`src/rtl/tfmbs_pkg.sv`:
```
// rtl/tfmbs_pkg.sv - shared trit encodings, kernel codes and streamer FSM states
package tfmbs_pkg;

    localparam int TRITS_PER_WORD = 16;
    localparam int TRIT_W         = 2;
    localparam int WORD_W         = TRITS_PER_WORD * TRIT_W;
    localparam int IDX_W          = $clog2(TRITS_PER_WORD);

    // Kernel codes understood by the lane ALU
    localparam logic [2:0] OP_DOT = 3'h1;
    localparam logic [2:0] OP_MUL = 3'h3;

    // Balanced-ternary trit encodings
    localparam logic [1:0] TRIT_ZERO = 2'b00;
    localparam logic [1:0] TRIT_POS  = 2'b01;
    localparam logic [1:0] TRIT_NEG  = 2'b10;
    localparam logic [1:0] TRIT_ILL  = 2'b11;

    typedef enum logic [1:0] {
        ST_IDLE  = 2'd0,
        ST_LOAD  = 2'd1,
        ST_SHIFT = 2'd2,
        ST_DONE  = 2'd3
    } state_t;

    function automatic logic trit_is_illegal(input logic [1:0] t);
        return (t == TRIT_ILL);
    endfunction

    // Illegal codes are replaced by zero so the ALU never sees 2'b11
    function automatic logic [1:0] sanitize_trit(input logic [1:0] t);
        return trit_is_illegal(t) ? TRIT_ZERO : t;
    endfunction

endpackage

```
`src/rtl/tfmbs_trit_shift.sv`:
```
// rtl/tfmbs_trit_shift.sv - paired 16-trit shift register with illegal-code sanitising
module tfmbs_trit_shift
    import tfmbs_pkg::*;
(
    input  logic              clk,
    input  logic              reset,
    input  logic              load,
    input  logic              shift,
    input  logic              present,
    input  logic [WORD_W-1:0] in_weight_word,
    input  logic [WORD_W-1:0] in_trit_word,
    output logic [1:0]        weight,
    output logic [1:0]        trit_in,
    output logic              illegal
);

    logic [WORD_W-1:0] weight_sr;
    logic [WORD_W-1:0] trit_sr;
    logic [1:0]        weight_raw;
    logic [1:0]        trit_raw;

    assign weight_raw = weight_sr[1:0];
    assign trit_raw   = trit_sr[1:0];

    // Load wins over shift so a back-to-back reload at trit 15 starts cleanly at trit 0
    always_ff @(posedge clk or posedge reset) begin
        if (reset) begin
            weight_sr <= '0;
            trit_sr   <= '0;
        end else if (load) begin
            weight_sr <= in_weight_word;
            trit_sr   <= in_trit_word;
        end else if (shift) begin
            weight_sr <= {TRIT_ZERO, weight_sr[WORD_W-1:TRIT_W]};
            trit_sr   <= {TRIT_ZERO, trit_sr[WORD_W-1:TRIT_W]};
        end
    end

    // Present the current trit pair only while the lane is enabled; zero otherwise
    always_comb begin
        weight  = TRIT_ZERO;
        trit_in = TRIT_ZERO;
        illegal = 1'b0;
        if (present) begin
            weight  = sanitize_trit(weight_raw);
            trit_in = sanitize_trit(trit_raw);
            illegal = trit_is_illegal(weight_raw) | trit_is_illegal(trit_raw);
        end
    end

endmodule

```
`src/rtl/ternary_trit_streamer.sv`:
```
// rtl/ternary_trit_streamer.sv - streams packed trit word pairs to a lane ALU one trit per cycle
module ternary_trit_streamer
    import tfmbs_pkg::*;
#(
    parameter int CNT_W = 16
) (
    input  logic             clk,
    input  logic             reset,
    input  logic             start,
    input  logic [CNT_W-1:0] length,
    input  logic [2:0]       op_mode_in,
    input  logic             in_valid,
    output logic             in_ready,
    input  logic [31:0]      in_weight_word,
    input  logic [31:0]      in_trit_word,
    output logic [1:0]       weight,
    output logic [1:0]       trit_in,
    output logic [2:0]       op_mode,
    output logic             enable,
    output logic             busy,
    output logic             done,
    output logic             enc_err
);

    state_t           state;
    state_t           state_next;
    logic [CNT_W-1:0] remaining;
    logic [IDX_W-1:0] idx;
    logic             zero_done;
    logic             in_shift;
    logic             last_trit;
    logic             word_end;
    logic             more_after;
    logic             handshake;
    logic             start_job;
    logic             start_zero;
    logic             illegal;

    assign in_shift   = (state == ST_SHIFT);
    assign last_trit  = (remaining == CNT_W'(1));
    assign more_after = (remaining > CNT_W'(1));
    assign word_end   = (idx == IDX_W'(TRITS_PER_WORD - 1));
    assign start_job  = (state == ST_IDLE) & start & (length != '0);
    assign start_zero = (state == ST_IDLE) & start & (length == '0);

    // A new word pair is wanted while waiting in LOAD, or on the last trit of a word
    // that still has trits to follow, which lets the reload happen without a bubble
    assign in_ready  = (state == ST_LOAD) | (in_shift & word_end & more_after);
    assign handshake = in_valid & in_ready;

    assign enable = in_shift;
    assign busy   = (state != ST_IDLE);
    assign done   = (state == ST_DONE) | zero_done;

    tfmbs_trit_shift u_shift (
        .clk            (clk),
        .reset          (reset),
        .load           (handshake),
        .shift          (in_shift),
        .present        (in_shift),
        .in_weight_word (in_weight_word),
        .in_trit_word   (in_trit_word),
        .weight         (weight),
        .trit_in        (trit_in),
        .illegal        (illegal)
    );

    // Next-state decode for the job FSM
    always_comb begin
        state_next = state;
        case (state)
            ST_IDLE: begin
                if (start_job) begin
                    state_next = ST_LOAD;
                end
            end
            ST_LOAD: begin
                if (handshake) begin
                    state_next = ST_SHIFT;
                end
            end
            ST_SHIFT: begin
                if (last_trit) begin
                    state_next = ST_DONE;
                end else if (word_end && !handshake) begin
                    state_next = ST_LOAD;
                end
            end
            ST_DONE: begin
                state_next = ST_IDLE;
            end
            default: begin
                state_next = ST_IDLE;
            end
        endcase
    end

    // State register
    always_ff @(posedge clk or posedge reset) begin
        if (reset) begin
            state <= ST_IDLE;
        end else begin
            state <= state_next;
        end
    end

    // Remaining trit pairs in the job; counts down once per enabled cycle
    always_ff @(posedge clk or posedge reset) begin
        if (reset) begin
            remaining <= '0;
        end else if (start_job) begin
            remaining <= length;
        end else if (in_shift) begin
            remaining <= remaining - CNT_W'(1);
        end
    end

    // Trit index within the current word; restarts at 0 on every word capture
    always_ff @(posedge clk or posedge reset) begin
        if (reset) begin
            idx <= '0;
        end else if (start_job || handshake) begin
            idx <= '0;
        end else if (in_shift) begin
            idx <= idx + IDX_W'(1);
        end
    end

    // Kernel code held for the whole job and beyond, until the next accepted start
    always_ff @(posedge clk or posedge reset) begin
        if (reset) begin
            op_mode <= '0;
        end else if (start_job) begin
            op_mode <= op_mode_in;
        end
    end

    // Sticky encoding error, cleared only by a new job
    always_ff @(posedge clk or posedge reset) begin
        if (reset) begin
            enc_err <= 1'b0;
        end else if (start_job) begin
            enc_err <= 1'b0;
        end else if (illegal) begin
            enc_err <= 1'b1;
        end
    end

    // Zero-length job completes immediately without leaving IDLE
    always_ff @(posedge clk or posedge reset) begin
        if (reset) begin
            zero_done <= 1'b0;
        end else begin
            zero_done <= start_zero;
        end
    end

endmodule

```
`config.mk`:
```
export PLATFORM = ihp-sg13g2
export DESIGN_NAME = ternary_trit_streamer
export DESIGN_NICKNAME = d
export VERILOG_FILES = /design/src/rtl/tfmbs_pkg.sv /design/src/rtl/tfmbs_trit_shift.sv /design/src/rtl/ternary_trit_streamer.sv
export SDC_FILE = /design/constraint.sdc
export NUM_CORES = 1
export LEC_CHECK = 0
export BUFFER_PORTS_ARGS = -buffer_cell sg13g2_buf_2
export CORE_UTILIZATION = 30
export DETAILED_ROUTE_END_ITERATION = 8
export HOLD_SLACK_MARGIN = 0.1
export SLEW_MARGIN = 0
export SYNTH_ARGS = -nofsm -noshare
export SYNTH_HDL_FRONTEND = slang
export SYNTH_SLANG_ARGS = --single-unit
```
`constraint.sdc`:
```
create_clock -name clk -period 2.2 [get_ports clk]
set_input_delay 0.55 -clock clk [delete_from_list [all_inputs] [get_ports clk]]
set_output_delay 0.55 -clock clk [all_outputs]
set_load 0.1 [all_outputs]
```
==> run metrics, run 1 <==
vias in the first global route 3916; hold path startpoint remaining[15]; cell breakdown of the critical path nor4_2, and3_2, nand2_1, nand3_1, nand2_1, buf_16; GPL Wtd Cong 0.551; register area share after synthesis 51.1%; Post-synth top cells mux2_1, dfrbpq_1, o21ai_1, nand2_1, inv_1; Clock Sinks ~90; total track usage ~5.7%; largest family of logic cells by synthesized area multiplexers; worst-path fanout max 5; post-synth top area share 51.1%; largest cells by area after synthesis dfrbpq_1, mux2_1, buf_16; post-synth top area cell dfrbpq_1; First-pass DRT Iterations 4; register area approximately 0.0045 sq mm; max-slew violations 0; Die Y between 200 and 250 microns; CP delay by family, top simple AND/OR/NAND/NOR gates; Mapped Nets 490; outcome complete, but fails checks; type of the tightest min-delay check reg2reg; post-synthesis mux area share around 25%; die footprint 0.0422 sq mm; CTS Hold Bufs 0; Max Clock Freq 0.483 GHz; syn avg cell area approximately 22 sq um; Metal3 Wirelength 8160 microns; Final TNS setup 0 ns; Cell Area, Placed roughly 0.0096 sq mm; minimum clock period between 2 and 2.5 ns; Critical Path Most Common Cell nand2_1; Post-Synthesis Cells 403; grt ovf 0; Final Hold Vio Count 0; Primary FF master, synth dfrbpq_1; Worst Path Arrival between 1.5 and 2 ns; Num CTS Buffers 17; Ys Warns 1; mapped cell area 0.00872 sq mm; routed len/inst approximately 32 microns; worst setup path startpoint remaining[2]; actual slew at the worst max-slew pin roughly 0.29 ns; DRC 0; Power Density between 600 and 700 mW/mm^2; Synth cell types 35; final worst path period share ~94%; Final setup violation count 0; post-synthesis compound-gate area fraction 5.86%; overall die width 206 microns; max-fanout violation count 1; multi-input logic area 0.00366 sq mm; crit path launch type register; first-pass GRT wire length roughly 27000 microns; Final Skew roughly 0.0083 ns; layout net count approximately 630; largest net degree at the start of global routing 17; Peak VDD IR ~10000 uV; dpl ws around 0.3 ns; final wirelength between 15000 and 20000 microns; reg2reg start remaining[2]; area share of and/or/nand/nor cells after synthesis around a tenth; xor and xnor area share after synthesis less than 1%; most common cell in the netlist mux2_1; vias per inst between 6 and 7; CTS H-tree depth 4; CP Capture Type output pin; clock tree from TritonCTS done; CTS resizes 0; Synth-to-Final Area Change 19.3%; Tapcell Cnt 0; Post-CTS Setup Bufs 0; WL Metal4 between 300 and 400 microns; share of post-route cells with drive strength above 1 about a quarter; Setup WS post-layout roughly 0.13 ns; Std-Cell Rows 44; core area roughly 0.028 sq mm; register bit total from synthesis between 90 and 100; clk root buf buf_8; post-detail-place hpwl between 10000 and 15000 microns; failing checks max-fanout violations; worst relative slew slack between 80% and 90%; critical path's largest stage delay 0.24 ns; clock-pin slew on the worst setup and hold paths 0.03 ns; IO Pins 99; Slowest-stage cell, CP nor4_2; max cap viols 0; Final ANT Viol Nets 0; total power draw 7.01 mW; clock tree buffer depth 2; antenna violations before repair 0; worst skew pair latency around 0.3 ns; # diodes 0; Pleak 1190 nW; Initial DRC Count 150; Setup Crit Path Kind reg2out; wl on Metal2 8840 microns; required time at the worst-slack endpoint ~1.7 ns; Finished Cell Area around 0.010 sq mm; Vias approximately 3500; initial core utilization a little under a third; RSZ-0062 raised after global routing no; Filler Cells Inserted about 1700; CP bufs+invs 1; port bufs 98
[routing by layer]
layer	up-vias	share of wire, %	global-route usage [%]
Metal5	-	0	0
Metal4	0	2.2	0
Metal3	53	47	9.66
Metal2	1598	51	13.4
Metal1	1800	-	-
[metrics by stage]
stage | instances | hold slack, ns | util (%)
after floorplan | 403 | 0.281 | -
after global placement | 522 | 0.303 | 34.1
after detailed placement | 522 | 0.305 | 34.1
after CTS | 544 | 0.312 | 36.8
after global routing | 544 | 0.332 | 36.8
final | 544 | 0.307 | 36.8
[sequential cells by signal, indices dropped and copies added (netlist names)]
| name | cells |
|---|---|
| u_shift.trit_sr | 32 |
| u_shift.weight_sr | 32 |
| remaining | 16 |
| idx | 4 |
| op_mode | 3 |
| state | 2 |
| enc_err | 1 |
| zero_done | 1 |
[cell type report]
type / count / share of cell area [%]
multi-input cells: 269 / 35.1
clock buffers: 17 / 7.20
inverters: 15 / 0.854
repair buffers: 147 / 13.8
flip-flops and latches: 91 / 42.8
clock inverters: 5 / 0.261
[worst min-delay path: stages (launching register included)]
cell and delay, ns:
dfrbpq_1 0.18, nand2_1 0.04, o21ai_1 0.05
[path summary, 6_finish.rpt]
path                                         end  slack (ns)  depth (start not counted)
max                                     in_ready        0.13                          6
min                                remaining[15]        0.31                          2
max reg2reg                u_shift.weight_sr[10]        0.55                          7
min reg2reg                        remaining[15]        0.31                          2
max in group asynchronous   u_shift.weight_sr[8]        1.14                          4
min in group asynchronous  u_shift.weight_sr[30]        0.53                          2
[cells by family (layout without fill, tap and decap cells)]
family / count (synthesis) / in the layout
xor+xnor: 6 / 6
buf+inv: 43 / 184
flops: 91 / 91
compound gates: 51 / 51
mux: 122 / 122
simple gates: 90 / 90
[placed cells by master, fill, tap and decap left out, types with 2 or more instances in the layout]
master | Yosys | layout
nand2_1 | 22 | 22
xnor2_1 | 2 | 2
and3_1 | 3 | 3
and2_1 | 2 | 2
buf_1 | 8 | 42
a21o_1 | 4 | 4
buf_16 | 6 | 20
nor2_1 | 12 | 12
nand3b_1 | 2 | 2
xor2_1 | 4 | 4
dfrbpq_1 | 91 | 91
nor3_1 | 8 | 8
nand3_1 | 13 | 13
nand2b_1 | 4 | 4
a221oi_1 | 2 | 2
buf_2 | 7 | 99
inv_1 | 14 | 18
nor2_2 | 2 | 2
nor4_2 | 2 | 2
a21oi_1 | 7 | 7
nor4_1 | 11 | 11
buf_8 | 3 | 3
o21ai_1 | 27 | 27
nand4_1 | 3 | 3
mux2_1 | 122 | 122
a22oi_1 | 10 | 10
[power by group]
group          switching, mW  total, mW  internal (mW)
Combinational           1.03       2.08           1.05
Sequential             0.257       3.32           3.06
Clock                  0.512       1.61           1.09
Total                   1.80       7.01           5.21
(Power assumes the default switching activity.)
==> inputs of run 2 (changes only) <==
- CORE_UTILIZATION: 30 -> 40
==> run metrics, run 2 (synthesis gave the netlist of run 1 again) <==
Pleak between 700 and 800 nW; R2R depth 7; CP delay by family, top simple AND/OR/NAND/NOR gates; Final ANT Viol Nets 0; Critical Path Most Common Cell nand2_1; worst setup path startpoint remaining[6]; Clock Sinks between 90 and 100; most common cell after layout, fill and taps aside mux2_1; final core utilization a little under 50%; max-slew violations 0; port bufs 98; first-pass GRT wire length 25900 microns; First-pass DRT Iterations 4; clk root buf buf_8; type of the tightest min-delay check reg2reg; clock-pin slew on the worst setup and hold paths ~0.030 ns; Peak VDD IR between 6000 and 7000 uV; die footprint about 0.033 sq mm; total track usage under 10%; layout net count roughly 630; CP Capture Type output pin; failing checks max-fanout violations; crit path launch type register; CTS resizes 0; GPL Wtd Cong 0.538; # diodes 0; Filler Cells Inserted 1177; dpl cells about 520; critical path's largest stage delay ~0.23 ns; worst skew pair latency approximately 0.30 ns; reg2reg end u_shift.weight_sr[13]; routed len/inst approximately 30 microns; most frequent cells in the layout mux2_1, buf_2, dfrbpq_1; Synth-to-Final Area Change 19.0%; max cap viols 0; Die Y around 180 microns; Std-Cell Rows 38; final worst path period share between 90% and 100%; CP bufs+invs 1; top flop regs u_shift.trit_sr: 32 flops, u_shift.weight_sr: 32 flops, remaining: 16 flops; Vias roughly 3500; hold endpoint remaining[15]; Tapcell Cnt 0; total power draw slightly below 7 mW; clock tree from TritonCTS done; actual slew at the worst max-slew pin roughly 0.38 ns; IO Pins 99; max-fanout violation count 1; share of post-route cells with drive strength above 1 23.3%; clock tree buffer depth 2; largest net degree at the start of global routing 17; core area 0.0212 sq mm; Final Skew between 0.005 and 0.006 ns; vias in the first global route between 3000 and 4000; worst relative slew slack a little over four fifths; grt ovf 0; Setup WS post-layout 0.157 ns; worst hold path depth 2; R2R setup slack between 0.4 and 0.5 ns; Final TNS setup 0 ns; Worst Path Arrival roughly 1.5 ns; final wirelength ~17000 microns; overall die width between 150 and 200 microns; Post-CTS Setup Bufs 0; Slowest-stage cell, CP dfrbpq_1; dpl ws 0.393 ns; hold path startpoint remaining[15]; initial core utilization roughly two fifths; final non-filler cell total roughly 550; Power Density 671 mW/mm^2; Final setup violation count 0; vias per inst ~6.3; cell breakdown of the critical path nor4_2, and3_2, nand2_1, nand3_1, nand2_1, buf_16; minimum clock period 2.04 ns; Max Clock Freq 0.490 GHz; Setup Crit Path Kind reg2out; reg2reg start remaining[6]; post-detail-place hpwl about 13000 microns; CTS Hold Bufs 0; DRC 0; outcome complete, but fails checks; worst-path fanout max 5; Initial DRC Count 125; Num CTS Buffers 17; RSZ-0062 raised after global routing no; antenna violations before repair 0; Final Hold Vio Count 0; CTS H-tree depth 4; required time at the worst-slack endpoint between 1.5 and 2 ns
[run 2: power breakdown]
part           switching (mW)  total (mW)  internal (mW)
combinational            1.01        2.04           1.03
sequential              0.257        3.32           3.06
clock                   0.510        1.61           1.09
total                    1.78        6.96           5.19
[run 2: stage by stage]
step / instance area (sq um) / hold WS [ns]
after floorplan: 8730 / 0.281
after global placement: 9610 / 0.311
after detailed placement: 9610 / 0.309
after CTS: 10400 / 0.319
after global routing: 10400 / 0.334
final: 10400 / 0.315
[run 2: per-layer routing]
layer	global-route usage (%)	wire, microns
Metal4	0	135
Metal3	11.1	7470
Metal2	17.1	8910
Metal5	0	0
[run 2: area by class of cell]
cell class	count	area, sq um	share of cell area (%)
inverter	15	88.9	0.856
clock inverter	5	27.2	0.262
clock buffer	17	749	7.22
multi-input combinational	269	3660	35.2
sequential	91	4460	42.9
timing repair buffer	148	1400	13.5
[run 2: worst max path at each step]
stage | endpoint | cells past startpoint
after floorplan | trit_in[0] | 5
after global placement | op_mode[0] | 6
after detailed placement | idx[3] | 6
after CTS | in_ready | 6
after global routing | in_ready | 6
final | in_ready | 6
[run 2: worst register-to-register path: stages (launching register included)]
cell and delay (ns):
dfrbpq_1 0.23, nor4_2 0.21, and3_2 0.21, a21oi_2 0.11
nor2_2 0.23, buf_2 0.21, buf_1 0.22, mux2_1 0.21
==> inputs of run 3 (changes only) <==
==> constraint.sdc (replaced) <==
create_clock -name clk -period 2.2 [get_ports clk]
set_input_delay 0.55 -clock clk [delete_from_list [all_inputs] [get_ports clk]]
set_output_delay 0.55 -clock clk [all_outputs]
set_load 0.005 [all_outputs]
==> run metrics, run 3 (synthesis gave the netlist of run 1 again) <==
required time at the worst-slack endpoint between 1.5 and 2 ns; Final Hold Vio Count 0; Setup WS post-layout a little over 0.3 ns; CP bufs+invs 1; Synth-to-Final Area Change 17.4%; Std-Cell Rows 38; vias per inst a little over 6; port bufs 98; Vias between 3000 and 4000; critical path's largest stage delay about 0.23 ns; antenna violations before repair 0; actual slew at the worst max-slew pin about 0.37 ns; dpl ws between 0.3 and 0.4 ns; layout net count between 600 and 700; clock tree buffer depth 2; outcome complete, but fails checks; Critical Path Most Common Cell nand2_1; initial core utilization approximately 40%; type of the tightest min-delay check reg2reg; CP Capture Type output pin; CTS resizes 0; worst skew pair latency 0.30 ns; CP delay by family, top simple AND/OR/NAND/NOR gates; Setup Crit Path Kind reg2out; first-pass GRT wire length around 25000 microns; CTS Hold Bufs 0; CTS H-tree depth 4; max-slew violations 0; Cell Area, Placed between 0.009 and 0.01 sq mm; grt ovf 0; overall die width 183 microns; max cap viols 0; First-pass DRT Iterations 4; Max Clock Freq around 0.53 GHz; Pleak 749 nW; GPL Wtd Cong ~0.54; DRC 0; Initial DRC Count ~120; Finished Cell Area just over 0.01 sq mm; routed len/inst approximately 29 microns; top flop regs u_shift.trit_sr: 32 flops, u_shift.weight_sr: 32 flops, remaining: 16 flops; Post-CTS Setup Bufs 0; Die Y around 180 microns; most frequent cells in the layout mux2_1, buf_2, dfrbpq_1; Slowest-stage cell, CP nor4_2; largest net degree at the start of global routing 17; max-fanout violation count 1; clk root buf buf_8; worst relative slew slack 85.3%; total track usage between 6 and 7%; failing checks max-fanout violations; worst-path fanout max 5; die footprint about 0.033 sq mm; Tapcell Cnt 0; final wirelength around 16000 microns; # diodes 0; vias in the first global route around 3800; IO Pins a little under 100; Final Skew ~0.0073 ns; most common cell after layout, fill and taps aside mux2_1; core area 0.0212 sq mm; crit path launch type register; Power Density about 640 mW/mm^2; Final ANT Viol Nets 0; share of post-route cells with drive strength above 1 22.9%; Filler Cells Inserted between 1000 and 1500; final worst path period share a little under nine tenths; Worst Path Arrival ~1.3 ns; clock-pin slew on the worst setup and hold paths 0.03 ns; RSZ-0062 raised after global routing no; Num CTS Buffers 17; clock tree from TritonCTS done; Final setup violation count 0; Peak VDD IR 7990 uV; Clock Sinks 91; cell breakdown of the critical path nor4_2, and3_2, nand2_1, nand3_1, nand2_1, buf_2; minimum clock period between 1.5 and 2 ns; Final TNS setup 0 ns; post-detail-place hpwl ~13000 microns
[run 3: per-stage QoR]
| step | utilization [%] | instances | hold WS (ns) | power (mW) |
|---|---|---|---|---|
| 2_1_floorplan | - | 403 | 0.281 | 4.60 |
| 3_3_place_gp | 44.7 | 524 | 0.307 | 4.91 |
| 3_5_place_dp | 44.7 | 524 | 0.313 | 4.95 |
| 4_1_cts | 48.4 | 546 | 0.321 | 6.57 |
| 5_1_grt | 48.4 | 546 | 0.335 | 6.84 |
| 6_report | 48.4 | 546 | 0.318 | 6.52 |
[run 3: worst paths after layout]
path,from,endpoint,slack (ns),cells past startpoint
max in group asynchronous,reset,remaining[11],1.15,4
hold / removal,op_mode[1],op_mode[1],0.32,1
setup / recovery,remaining[2],in_ready,0.31,6
min in group asynchronous,reset,u_shift.trit_sr[8],0.53,2
setup reg to reg,remaining[2],u_shift.weight_sr[19],0.44,7
hold reg to reg,op_mode[1],op_mode[1],0.32,1
[run 3: layer usage]
| metal | wire length [microns] | global-route usage [%] |
|---|---|---|
| Metal5 | 0 | 0 |
| Metal4 | 284 | 0.349 |
| Metal3 | 7150 | 10.7 |
| Metal2 | 8450 | 16.1 |
[run 3: worst register-to-register path: stages, from the launching register on]
cell and delay (ns):
dfrbpq_1 0.22, nor4_2 0.23, and3_2 0.21, a21oi_2 0.11, nor2_2 0.23, buf_1 0.22, buf_1 0.22, mux2_1 0.21
[run 3: final cells by class]
type / instances / area, sq um / share of cell area [%]
Clock buffer: 17 / 749 / 7.32
Sequential cell: 91 / 4460 / 43.5
Clock inverter: 5 / 27.2 / 0.266
Timing Repair Buffer: 149 / 1260 / 12.3
Inverter: 15 / 88.9 / 0.868
Multi-Input combinational cell: 269 / 3660 / 35.7
[run 3: where the power goes]
part | internal (mW) | total, mW | switching (mW)
sequential | 3.07 | 3.32 | 0.257
clock | 1.09 | 1.60 | 0.503
combinational | 0.936 | 1.60 | 0.662
total | 5.09 | 6.52 | 1.42
